$ cat src/rtl/regfile_pkg.sv
`default_nettype none
// +-----------------------------------------------------------------------+
// | regfile_pkg: shared widths, XZR default and arbitration pointer type  |
// | Rev 1.0                                                               |
// +-----------------------------------------------------------------------+
package regfile_pkg;

  localparam int REG_W       = 5;
  localparam int DATA_W      = 64;
  localparam int XZR_DEFAULT = 31;

  // Pointer records the requester granted most recently.
  typedef enum logic {
    PTR_R0 = 1'b0,
    PTR_R1 = 1'b1
  } ptr_e;

  function automatic logic is_commit(input logic [REG_W-1:0] dst,
                                     input logic [REG_W-1:0] xzr);
    return dst != xzr;
  endfunction

endpackage
`default_nettype wire

$ cat src/rtl/regfile_wr_arbiter_if.sv
`default_nettype none
// +-----------------------------------------------------------------------+
// | regfile_wr_arbiter_if: two writeback requesters plus regfile port     |
// | Rev 1.0                                                               |
// +-----------------------------------------------------------------------+
interface regfile_wr_arbiter_if #(
  parameter int CNT_W = 16
);
  import regfile_pkg::*;

  logic                req0_valid;
  logic [REG_W-1:0]    req0_reg;
  logic [DATA_W-1:0]   req0_data;
  logic                req0_ready;

  logic                req1_valid;
  logic [REG_W-1:0]    req1_reg;
  logic [DATA_W-1:0]   req1_data;
  logic                req1_ready;

  logic                RegWrite;
  logic [REG_W-1:0]    WriteRegister;
  logic [DATA_W-1:0]   WriteData;
  logic [CNT_W-1:0]    wr_count;

  modport master (
    output req0_valid, req0_reg, req0_data,
    input  req0_ready,
    output req1_valid, req1_reg, req1_data,
    input  req1_ready,
    input  RegWrite, WriteRegister, WriteData, wr_count
  );

  modport slave (
    input  req0_valid, req0_reg, req0_data,
    output req0_ready,
    input  req1_valid, req1_reg, req1_data,
    output req1_ready,
    output RegWrite, WriteRegister, WriteData, wr_count
  );

endinterface
`default_nettype wire

$ cat src/rtl/rr_arb2.sv
`default_nettype none
// +-----------------------------------------------------------------------+
// | rr_arb2: two-input round-robin grant, favouring the non-last winner   |
// | Rev 1.0                                                               |
// +-----------------------------------------------------------------------+
module rr_arb2
  import regfile_pkg::*;
(
  input  logic [1:0] req,
  input  ptr_e       ptr,
  output logic [1:0] gnt
);

  always_comb begin
    gnt = 2'b00;
    case (req)
      2'b01:   gnt = 2'b01;
      2'b10:   gnt = 2'b10;
      2'b11:   gnt = (ptr == PTR_R0) ? 2'b10 : 2'b01;
      default: gnt = 2'b00;
    endcase
  end

endmodule
`default_nettype wire

$ cat src/rtl/regfile_wr_arbiter.sv
`default_nettype none
// +-----------------------------------------------------------------------+
// | regfile_wr_arbiter: round-robin merge of two writeback streams onto   |
// | the single regfile write port, one-cycle registered. Rev 1.0          |
// +-----------------------------------------------------------------------+
module regfile_wr_arbiter
  import regfile_pkg::*;
#(
  parameter int XZR_INDEX = XZR_DEFAULT,
  parameter int CNT_W     = 16
) (
  input  logic                 clk,
  input  logic                 reset,
  regfile_wr_arbiter_if.slave  bus
);

  localparam logic [REG_W-1:0] c_xzr_reg = REG_W'(XZR_INDEX);

  ptr_e               r_ptr;
  ptr_e               w_ptr_next;
  logic [1:0]         w_req;
  logic [1:0]         w_gnt;
  logic               w_xfer;
  logic               w_commit;
  logic [REG_W-1:0]   w_sel_reg;
  logic [DATA_W-1:0]  w_sel_data;

  logic               r_wr_en;
  logic [REG_W-1:0]   r_wr_reg;
  logic [DATA_W-1:0]  r_wr_data;
  logic [CNT_W-1:0]   r_count;

  // Reset masks requests so no handshake can complete while it is held.
  assign w_req = {bus.req1_valid, bus.req0_valid} & {2{~reset}};

  rr_arb2 u_arb (
    .req (w_req),
    .ptr (r_ptr),
    .gnt (w_gnt)
  );

  always_comb begin
    w_ptr_next = r_ptr;
    w_xfer     = |w_gnt;
    w_sel_reg  = bus.req0_reg;
    w_sel_data = bus.req0_data;
    if (w_gnt[1]) begin
      w_sel_reg  = bus.req1_reg;
      w_sel_data = bus.req1_data;
    end
    w_commit = w_xfer && is_commit(w_sel_reg, c_xzr_reg);
    if (w_gnt[0]) begin
      w_ptr_next = PTR_R0;
    end else if (w_gnt[1]) begin
      w_ptr_next = PTR_R1;
    end
  end

  // Pointer starts at R1 so requester 0 wins the first contested grant.
  always_ff @(posedge clk) begin
    if (reset) begin
      r_ptr <= PTR_R1;
    end else begin
      r_ptr <= w_ptr_next;
    end
  end

  always_ff @(posedge clk) begin
    if (reset) begin
      r_wr_en   <= 1'b0;
      r_wr_reg  <= '0;
      r_wr_data <= '0;
      r_count   <= '0;
    end else begin
      r_wr_en <= w_commit;
      if (w_xfer) begin
        r_wr_reg  <= w_sel_reg;
        r_wr_data <= w_sel_data;
      end
      if (w_commit) begin
        r_count <= r_count + CNT_W'(1);
      end
    end
  end

  assign bus.req0_ready = w_gnt[0];
  assign bus.req1_ready = w_gnt[1];

  // Gating by reset squashes a write captured just before reset asserted.
  assign bus.RegWrite      = r_wr_en & ~reset;
  assign bus.WriteRegister = r_wr_reg;
  assign bus.WriteData     = r_wr_data;
  assign bus.wr_count      = r_count;

endmodule
`default_nettype wire

$ cat src/flat_wrapper.sv
// flat-port wrapper written by rule: the top's interface ports become plain ports
module regfile_wr_arbiter_flat import regfile_pkg::*;
#(
  parameter int XZR_INDEX = XZR_DEFAULT,
  parameter int CNT_W     = 16
)
  (clk, reset, bus_req0_valid, bus_req0_reg, bus_req0_data, bus_req0_ready, bus_req1_valid, bus_req1_reg, bus_req1_data, bus_req1_ready, bus_RegWrite, bus_WriteRegister, bus_WriteData, bus_wr_count);
  regfile_wr_arbiter_if #(.CNT_W(CNT_W)) bus_i ();
  input  logic clk;
  input  logic reset;
  input wire logic [$bits(bus_i.req0_valid)-1:0] bus_req0_valid;
  input wire logic [$bits(bus_i.req0_reg)-1:0] bus_req0_reg;
  input wire logic [$bits(bus_i.req0_data)-1:0] bus_req0_data;
  output wire logic [$bits(bus_i.req0_ready)-1:0] bus_req0_ready;
  input wire logic [$bits(bus_i.req1_valid)-1:0] bus_req1_valid;
  input wire logic [$bits(bus_i.req1_reg)-1:0] bus_req1_reg;
  input wire logic [$bits(bus_i.req1_data)-1:0] bus_req1_data;
  output wire logic [$bits(bus_i.req1_ready)-1:0] bus_req1_ready;
  output wire logic [$bits(bus_i.RegWrite)-1:0] bus_RegWrite;
  output wire logic [$bits(bus_i.WriteRegister)-1:0] bus_WriteRegister;
  output wire logic [$bits(bus_i.WriteData)-1:0] bus_WriteData;
  output wire logic [$bits(bus_i.wr_count)-1:0] bus_wr_count;
  assign bus_i.req0_valid = bus_req0_valid;
  assign bus_i.req0_reg = bus_req0_reg;
  assign bus_i.req0_data = bus_req0_data;
  assign bus_req0_ready = bus_i.req0_ready;
  assign bus_i.req1_valid = bus_req1_valid;
  assign bus_i.req1_reg = bus_req1_reg;
  assign bus_i.req1_data = bus_req1_data;
  assign bus_req1_ready = bus_i.req1_ready;
  assign bus_RegWrite = bus_i.RegWrite;
  assign bus_WriteRegister = bus_i.WriteRegister;
  assign bus_WriteData = bus_i.WriteData;
  assign bus_wr_count = bus_i.wr_count;
  regfile_wr_arbiter #(.XZR_INDEX(XZR_INDEX), .CNT_W(CNT_W)) u_core (.clk(clk), .reset(reset), .bus(bus_i));
endmodule
$ cat config.mk
export PLATFORM = ihp-sg13g2
export DESIGN_NAME = regfile_wr_arbiter_flat
export DESIGN_NICKNAME = d
export VERILOG_FILES = /design/src/rtl/regfile_pkg.sv /design/src/rtl/regfile_wr_arbiter_if.sv /design/src/rtl/rr_arb2.sv /design/src/rtl/regfile_wr_arbiter.sv /design/src/flat_wrapper.sv
export SDC_FILE = /design/constraint.sdc
export NUM_CORES = 1
export LEC_CHECK = 0
export ABC_AREA = 1
export ABC_CLOCK_PERIOD_IN_PS = 1400
export BUFFER_PORTS_ARGS = -buffer_cell sg13g2_buf_2
export CORE_ASPECT_RATIO = 0.7
export CORE_UTILIZATION = 35
export DETAILED_ROUTE_END_ITERATION = 16
export PLACE_DENSITY = 0.62
export SYNTH_ARGS = -nofsm -noshare
export SYNTH_HDL_FRONTEND = slang
export SYNTH_SLANG_ARGS = --single-unit
$ cat constraint.sdc
create_clock -name clk -period 1.4 [get_ports clk]
set_clock_uncertainty 0.05 [all_clocks]
set_input_delay 0.28 -clock clk [delete_from_list [all_inputs] [get_ports clk]]
set_output_delay 0.28 -clock clk [all_outputs]
set_load 0.01 [all_outputs]
======== Word-level counts from Yosys, hierarchy flattened ========
Index checks and enable logic that the tools add are counted.
storage, ports and cells
  logic and storage cells ................. 22
  bits in writable memories ............... 0
  bits in latches ......................... 0
  bits in read-only memories .............. 0
  flip-flop bits (word level) ............. 87
  bits of input ports ..................... 142
  memories ................................ 0
  output and inout port bits .............. 88
operators by class
  eq/ne operators ......................... 4
  reduce and logical (&&, ||, !) cells .... 3
  shift operators ......................... 0
  bitwise operators ....................... 3
  $add $sub $neg .......................... 1
  $mul .................................... 0
  divide/modulo/power cells ............... 0
  order comparisons ....................... 0
  muxes and demuxes ....................... 6
operators with widths
  kind                     count
  $mux W64                 1
  $add A16 B1 Y16 const B  1
  $pmux W2 S3              1
  $mux W5                  1
  $ne A5 B5 Y1 const B     1
  $eq A2 B2 Y1 const B     2
  $and A2 B2 Y2            1
  $eq A2 B1 Y1 const B     1
  $mux W1                  2
  $mux W2                  1
  $reduce_bool A2 Y1       1
  $reduce_or A2 Y1         1
  $and A1 B1 Y1            1
  $logic_and A1 B1 Y1      1
  $not A1 Y1               1

======== Depth between registers and ports, before layout ========
Gate-level depths: netlist of the first run.
  depth after elaboration ................. 7
  gate-level depth with buffers ........... 15
  gate-level depth less buffers ........... 15

======== By module ========
From an unflattened synthesis of the first run, not the netlist that was laid out.
second synthesis, totals
  cells, all modules ...................... 436
  area total of the unflattened synthesis .. 7,349.5 um^2
by module, submodules not included
  module              sequential area each (um^2)  area each (um^2)  times used  cells each
  regfile_wr_arbiter  4,262.0                      7,291.5           1           431
  rr_arb2             0.0                          58.1              1           5

======== Worst setup path after synthesis of the first run ========
No wires, ideal clock.
  path kind ............................... input to register
  from .................................... in bus_req1_valid
  to ...................................... reg u_core.r_count[13] (netlist: u_core.bus.wr_count[13])
  data arrival time ....................... 1.221 ns
  stages on the path ...................... 13
  setup time .............................. 0.120 ns
  setup slack ............................. 0.009 ns
  path buffers ............................ 0
  required time ........................... 1.230 ns
  cells stage by stage .................... inv_1 -> nor2_2 -> nand2_2 -> o21ai_1 -> nor2_1 -> nand2_1 -> nand2_2 -> nor2_2 -> and2_1 -> nand2_2 -> nor3_2 -> nor2_1 -> nor2_1
between the ends
  cells in the longest elaborated chain, start to end .. 6
  elaborated cells between the ends (all ways) .. 9
  those cells by class .................... eq/ne: 4; mux: 2; bitwise: 1; reduce/logical: 2
ends and longest elaborated chain
  element                                              RTL line                  source
  from (decl)                                          flat_wrapper.sv:15        input wire logic [$bits(bus_i.req1_valid)-1:0] bus_req1_valid;
  $and A2 B2 Y2 (*)                                    regfile_wr_arbiter.sv:34  assign w_req = {bus.req1_valid, bus.req0_valid} & {2{~reset}};
  $eq A2 B2 Y1 / $eq A2 B1 Y1 (equally long branches)  rr_arb2.sv:16             case (req)
  $pmux W2 S3 (*)                                      rr_arb2.sv:16
  $mux W5                                              regfile_wr_arbiter.sv:47  if (w_gnt[1]) begin
  $ne A5 B5 Y1                                         regfile_pkg.sv:20         return dst != xzr;
  $logic_and A1 B1 Y1 (*)                              regfile_wr_arbiter.sv:51  w_commit = w_xfer && is_commit(w_sel_reg, c_xzr_reg);
  to (signal assigned)                                 regfile_wr_arbiter.sv:81  r_count <= r_count + CNT_W'(1);
  to (decl)                                            regfile_wr_arbiter.sv:31  logic [CNT_W-1:0] r_count;
Mark *: on every way between the ends. The rest lies on a longest branch, timed or not.
A chain may end at the register's enable or synchronous reset.

======== Worst setup path after layout of the first run ========
  from .................................... reg u_core.r_count[1] (netlist: u_core.bus.wr_count[1])
  to ...................................... reg u_core.r_count[11] (netlist: u_core.bus.wr_count[11])
between the ends
  cells in the longest elaborated chain, start to end .. 1
ends and longest elaborated chain
  element          RTL line
  $add A16 B1 Y16  regfile_wr_arbiter.sv:81
Every way passes these cells.

==> impl_metrics.csv, run 1 <==
group,metric,value,unit
routing,metal2_length,11120,um
outcome,run_status,"finished, violations left",
worst_setup_path,critPathRequiredTime,1.51,ns
synthesis,synth_area_leaders,"dfrbpq_1 (55%), o21ai_1 (16%), nand3_1 (8.6%)",
synthesis,ys.flop_type,"dfrbpq_1",
sta,maxSlewHeadroom,0.9220,
worst_setup_path,crit_path_start,"u_core.bus.wr_count[1]",
worst_setup_path,r2r_cells,14,
sta,worst_slew_pin_slew,0.1955,ns
routing,wl_metal4,302,um
synthesis,synth_top_area_frac,0.5522,
worst_setup_path,critPathSlowestCell,"dfrbpq_1",
global_routing,grt_pass1_vias,5194,
worst_setup_path,r2r_start,"u_core.bus.wr_count[1]",
cts,cts_tree,"done",
placed_design,port_buffers,229,
sta,fin_crit_sh,1.018,
sta,drv_fanout,1,
worst_setup_path,endpoint_kind,"register",
floorplanning,die_width,212.5,um
routing,drt_iter0_markers,207,
worst_setup_path,cp-start-kind,"register",
sta,finalSetupViolations,2,
synthesis,synth_cell_types,19,
floorplanning,taps,0,
cts,clockRootBuffer,"buf_8",
worst_setup_path,path_class,"register to register",
worst_setup_path,crit-reg2reg-capture,"u_core.bus.wr_count[11]",
synthesis,synth_seq_cells,87,
sta,drv_slew,0,
synthesis,avgSynthCellArea,15.41,um^2
placed_design,place_congestion,0.6101,
sta,rsz0062_at_grt,"true",
synthesis,synth_area,0.007718,mm^2
layout,instances_no_fill,927,
synthesis,synth.cells.most_frequent,"o21ai_1 (136), dfrbpq_1 (87), nor2_1 (81), nand3_1 (73), buf_1 (38)",
worst_setup_path,worstSetupEndpoint,"u_core.bus.wr_count[11]",
layout,n_antenna_cell,0,
floorplanning,die-area,0.03384,mm^2
layout,multiInputGateArea,0.003150,mm^2
floorplanning,pin_count,230,
worst_setup_path,cp.arrival,1.53,ns
worst_setup_path,path_cells,"nand2_1 -> inv_2 -> nand3_1 -> nor2b_1 -> nand3_1 -> nor2_2 -> nand2_2 -> nor2_2 -> and2_1 -> nand2_2 -> buf_1 -> inv_2 -> nor2_2 -> nor3_2",
routing,wl,22940,um
floorplanning,die_h,159.2,um
routing,drtAntennaViolNets,0,
outcome,violations,"max-fanout violations, negative setup slack",
sta,setup_tns,-0.03926,ns
global_routing,grt_antenna_before_repair,0,
placed_design,placed_area,0.01084,mm^2
sta,worst_slack,-0.02529,ns
routing,wire_per_inst,24.75,um
placed_design,pre_cts_ws,-0.1578,ns
cts,clock_latency,0.29,ns
job,maxCapViolations,0,
synthesis,yosysWarnings,1,
floorplanning,rows,32,
worst_setup_path,slowest_delay,0.18,ns
pwr,total_power,6.937,mW
placed_design,placedCellCount,865,
layout,fillCellCount,1227,
routing,first_pass_iters,4,
layout,area_growth,55.83,%
cts,clock_path_buffers,2,
routing,post_drt_via_cell_ratio,5.135,
layout,nNetsFinal,1062,
cts,h-tree-depth,4,
routing,vias,4760,
global_routing,grt_start_max_net_pins,17,
synthesis,synth_cells,501,
layout,fin_area,0.01203,mm^2
worst_setup_path,crit_fanout,3,
worst_setup_path,worst_path_most_repeated_cell,"nor2_2",
synthesis,yosysTopAreaCell,"dfrbpq_1",
sta,max_freq,701.6,MHz
floorplanning,initial_core_util,0.3603,
global_routing,grtUsageTotal,0.08755,
layout,regArea,0.004264,mm^2
synthesis,yosysMostFrequentCell,"o21ai_1",
routing,drc,0,
pwr,p_leak,660.5,nW
layout,drive_above_1_share,0.3258,
placed_design,hpwl,18610,um
synthesis,synth-seq-area-share,0.5522,
cts,clock_sinks,87,
global_routing,gr-total-overflow,0,
global_routing,grt_pass1_wl,34010,um
cts,clk_pin_slew,0.03,ns
sta,hold_viol,0,
cts,cts_made_buffers,17,
pwr,power.density,576.8,mW/mm^2
sta,period_minus_slack,1.425,ns
floorplanning,core-area,0.02142,mm^2
pwr,ir_worst_vdd,8783,uV
routing,metal3WireLength,11520,um
worst_setup_path,regToRegSetupSlack,-0.03,ns
worst_hold_path,min-delay-path-class,"input port to register",
report_power, final:
part	switching, mW	internal, mW
clock	0.784	1.73
sequential	0.0697	3.59
combinational	0.418	0.346
repair_timing:
action,4_1_cts,5_1_grt
hold buffers,0,0
gates resized for setup,7,27
setup buffers,26,15
pin swaps,4,11
setup endpoints to repair,7,24
worst min-delay path by stage:
stage | from | to | cells after the start
6_report | bus_req0_data[49] | u_core.bus.WriteData[49] | 3
5_1_grt | bus_req0_data[34] | u_core.bus.WriteData[34] | 3
4_1_cts | bus_req0_data[57] | u_core.bus.WriteData[57] | 3
3_5_place_dp | u_core.bus.WriteData[49] | u_core.bus.WriteData[49] | 2
3_3_place_gp | u_core.bus.WriteData[60] | u_core.bus.WriteData[60] | 2
2_1_floorplan | u_core.r_ptr | u_core.r_ptr | 2
sequential cells by signal, indices dropped and copies added, names as in the netlist:
signal and flops:
u_core.bus.WriteData 64, u_core.r_wr_en 1, u_core.r_ptr 1, u_core.bus.WriteRegister 5, u_core.bus.wr_count 16
layout by cell type, fill, tap and decap left out, drive strengths merged:
master	n
a21oi	7
and2	1
buf	369
dfrbpq	87
inv	28
nand2	30
nand2b	3
nand3	73
nand4	2
nor2	83
nor2b	7
nor3	13
o21ai	136
tiehi	87
xnor2	1
worst max-delay path, delay by kind of cell (launching register included):
kind,cells,cell delay [ns]
buffers and inverters,3,0.16
DFF,1,0.18
and+or+nand+nor,11,0.91
stage by stage:
step,hold slack (ns),utilization
after global placement,0.2341,0.5061
final,0.1486,0.5614
after floorplan,0.2463,-
after CTS,0.1145,0.5532
after global routing,0.1353,0.5614
after detailed placement,0.2364,0.5061
layer usage:
metal	global-route usage	up-vias	share of wire
Metal4	0	0	0.013
Metal1	-	2537	-
Metal3	0.1608	66	0.50
Metal5	0	-	0
Metal2	0.1915	2157	0.48
cell families (layout without fill, tap and decap cells):
| group | after synthesis | after routing | share of synthesized area |
|---|---|---|---|
| and+or+nand+nor | 212 | 212 | 0.2278 |
| AOI/OAI and AO/OA | 143 | 143 | 0.1681 |
| DFF | 87 | 87 | 0.5522 |
| buffers and inverters | 57 | 397 | 0.04913 |
| other | 1 | 87 | 0.0009403 |
| xor gates and xnor gates | 1 | 1 | 0.001881 |
cell type report:
cell class | count | area share
tie | 87 | 0.05250
clock inverter | 9 | 0.004073
timing repair buffer | 352 | 0.2555
sequential | 87 | 0.3545
clock buffer | 17 | 0.06230
inverter | 19 | 0.009202
multi-input combinational | 356 | 0.2619
Power figures use the tool's default switching activity.
==> run 2: changes to the inputs <==
--- a/config.mk
+++ b/config.mk
@@ -12,5 +12,7 @@
 export CORE_UTILIZATION = 35
 export DETAILED_ROUTE_END_ITERATION = 16
+export HOLD_SLACK_MARGIN = 0.03
 export PLACE_DENSITY = 0.62
+export RECOVER_POWER = 50
 export SYNTH_ARGS = -nofsm -noshare
 export SYNTH_HDL_FRONTEND = slang
==> constraint.sdc (replaced) <==
create_clock -name clk -period 1.4 [get_ports clk]
set_clock_uncertainty 0.05 [all_clocks]
set_input_delay 0 -clock clk [delete_from_list [all_inputs] [get_ports clk]]
set_output_delay 0 -clock clk [all_outputs]
set_load 0.01 [all_outputs]
==> run 2 against run 1 <==
Net effect: the flow finishes with violations (max-fanout violations); fmax is 4.5% higher; sequential share of layout area is 4.6 points lower; largest cell class is now non-clock buffers; largest power group unchanged; utilization rose by 8.5 points; global-route usage increased by 2.0 points.
==> impl_metrics.csv, run 2 (synthesis gave the netlist of run 1 again) <==
group,metric,value,unit
placed_design,hpwl,18980,um
pwr,total_power,7.142,mW
worst_setup_path,cp.arrival,1.49,ns
sta,setup_tns,0,ns
global_routing,grtUsageTotal,0.1076,
routing,drtAntennaViolNets,0,
pwr,p_leak,594.1,nW
layout,instances_no_fill,1031,
cts,h-tree-depth,4,
worst_setup_path,crit_buf_inv,2,
floorplanning,die_width,212.5,um
global_routing,grt_antenna_before_repair,0,
floorplanning,die_h,159.2,um
layout,fillCellCount,1076,
outcome,run_status,"finished, violations left",
worst_setup_path,regToRegSetupSlack,0.04,ns
cts,cts_tree,"done",
worst_hold_path,min-delay-path-class,"input port to register",
floorplanning,core-area,0.02142,mm^2
routing,drt_iter0_markers,359,
routing,post_drt_via_cell_ratio,5.293,
worst_setup_path,path_cells,"nand2_2 -> nand2_2 -> buf_2 -> nand2_1 -> nand2_1 -> nand2_1 -> nor2b_1 -> nand2_2 -> nand4_1 -> nor3_2 -> buf_2 -> nand4_1 -> nand2_1 -> nor2b_2",
cts,cts_made_buffers,17,
routing,drc,0,
sta,whs,0.08756,ns
routing,wire_per_inst,26.40,um
worst_setup_path,endpoint_kind,"register",
job,maxCapViolations,0,
worst_setup_path,cp.depth,14,
layout,n_antenna_cell,0,
sta,maxSlewHeadroom,0.9170,
routing,wl,27220,um
layout,layout_common_cells,"buf_2 (171), buf_1 (142), dlygate4sd3_1 (139), o21ai_1 (136), tiehi (87)",
placed_design,placedCellCount,859,
routing,first_pass_iters,4,
global_routing,grt_start_max_net_pins,17,
worst_setup_path,critPathRequiredTime,1.53,ns
cts,clockRootBuffer,"buf_8",
worst_setup_path,crit-reg2reg-capture,"u_core.bus.wr_count[15]",
layout,area_growth,79.36,%
layout,nNetsFinal,1166,
placed_design,place_congestion,0.6090,
global_routing,grt_pass1_vias,5715,
sta,hold_viol,0,
worst_setup_path,crit_path_start,"u_core.r_ptr",
cts,clk_pin_slew,0.03,ns
floorplanning,die-area,0.03384,mm^2
layout,layout_commonest_cell,"buf_2",
worst_setup_path,worstSetupEndpoint,"u_core.bus.wr_count[15]",
routing,vias,5457,
cts,clock_path_buffers,2,
worst_setup_path,r2r_cells,14,
floorplanning,pin_count,230,
pwr,power.density,515.9,mW/mm^2
pwr,ir_worst_vdd,5624,uV
sta,drv_fanout,1,
worst_setup_path,r2r_start,"u_core.r_ptr",
cts,clock_latency,0.30,ns
sta,drv_slew,0,
sta,period_minus_slack,1.364,ns
cts,clock_sinks,87,
worst_setup_path,path_class,"register to register",
worst_setup_path,slowest_delay,0.19,ns
layout,largest_register_ffs,64,
placed_design,port_buffers,229,
worst_setup_path,path_delay_family,"simple AND/OR/NAND/NOR gates",
floorplanning,rows,32,
worst_setup_path,critPathSlowestCell,"dfrbpq_2",
worst_setup_path,worst_path_most_repeated_cell,"nand2_1",
global_routing,gr-total-overflow,0,
floorplanning,taps,0,
floorplanning,initial_core_util,0.3603,
sta,fin_crit_sh,0.9745,
global_routing,grt_pass1_wl,41080,um
worst_setup_path,crit_fanout,4,
layout,drive_above_1_share,0.2085,
worst_setup_path,cp-start-kind,"register",
sta,finalSetupViolations,0,
outcome,violations,"max-fanout violations",
sta,max_freq,733.0,MHz
sta,worst_slew_pin_slew,0.2081,ns
sta,rsz0062_at_grt,"true",
run 2: worst min-delay path by stage:
| stage | cells after the start | start | to | slack [ns] |
|---|---|---|---|---|
| 4_1_cts | 4 | reset | u_core.bus.wr_count[7] | 0.08 |
| 3_3_place_gp | 3 | bus_req0_data[22] | u_core.bus.WriteData[22] | 0.16 |
| 6_report | 4 | reset | u_core.bus.wr_count[7] | 0.09 |
| 3_5_place_dp | 3 | bus_req0_data[17] | u_core.bus.WriteData[17] | 0.17 |
| 2_1_floorplan | 1 | reset | u_core.bus.wr_count[0] | 0.009 |
| 5_1_grt | 4 | reset | u_core.bus.wr_count[7] | 0.09 |
run 2: report_power, final:
group          switching [mW]  internal (mW)
sequential             0.0660           3.59
clock                   0.785           1.73
combinational           0.467          0.504
total                    1.32           5.82
run 2: cell type report:
type                            instances  area, um^2  share of cell area
Timing Repair Buffer                  456        4919              0.3553
Sequential cell                        87        4266              0.3081
Multi-Input combinational cell        356        3124              0.2257
Clock buffer                           17       749.3             0.05413
Tie cell                               87       631.4             0.04561
Inverter                               19       105.2            0.007602
Clock inverter                          9       48.99            0.003539
run 2: metal layers:
metal / routed length [um] / up-vias / GRT usage
Metal5: 28 / - / 0
Metal2: 13790 / 2496 / 0.2637
Metal3: 11990 / 212 / 0.1686
Metal1: - / 2745 / -
Metal4: 1410 / 4 / 0.008673
run 2: timing repair:
item	4_1_cts	5_1_grt
setup endpoints to repair	8	40
endpoints found under the hold margin	73	0
setup buffers	2	5
pin swaps	1	4
resized for setup	1	19
hold buffers	139	0
run 2: worst min-delay path, stage by stage:
cell	delay, ns
buf_2	0.07
buf_1	0.09
buf_1	0.17
nor2_1	0.07
run 2: per-stage QoR:
| stage | util | area [um^2] | worst slack [ns] |
|---|---|---|---|
| 6_report | 0.6462 | 13840 | 0.03573 |
| 5_1_grt | 0.6462 | 13840 | -0.1135 |
| 4_1_cts | 0.6469 | 13860 | 0.02080 |
| 3_5_place_dp | 0.5020 | 10760 | -0.02105 |
| 3_3_place_gp | 0.5020 | 10760 | 0.02497 |
| 2_1_floorplan | - | 8343 | 0.1209 |
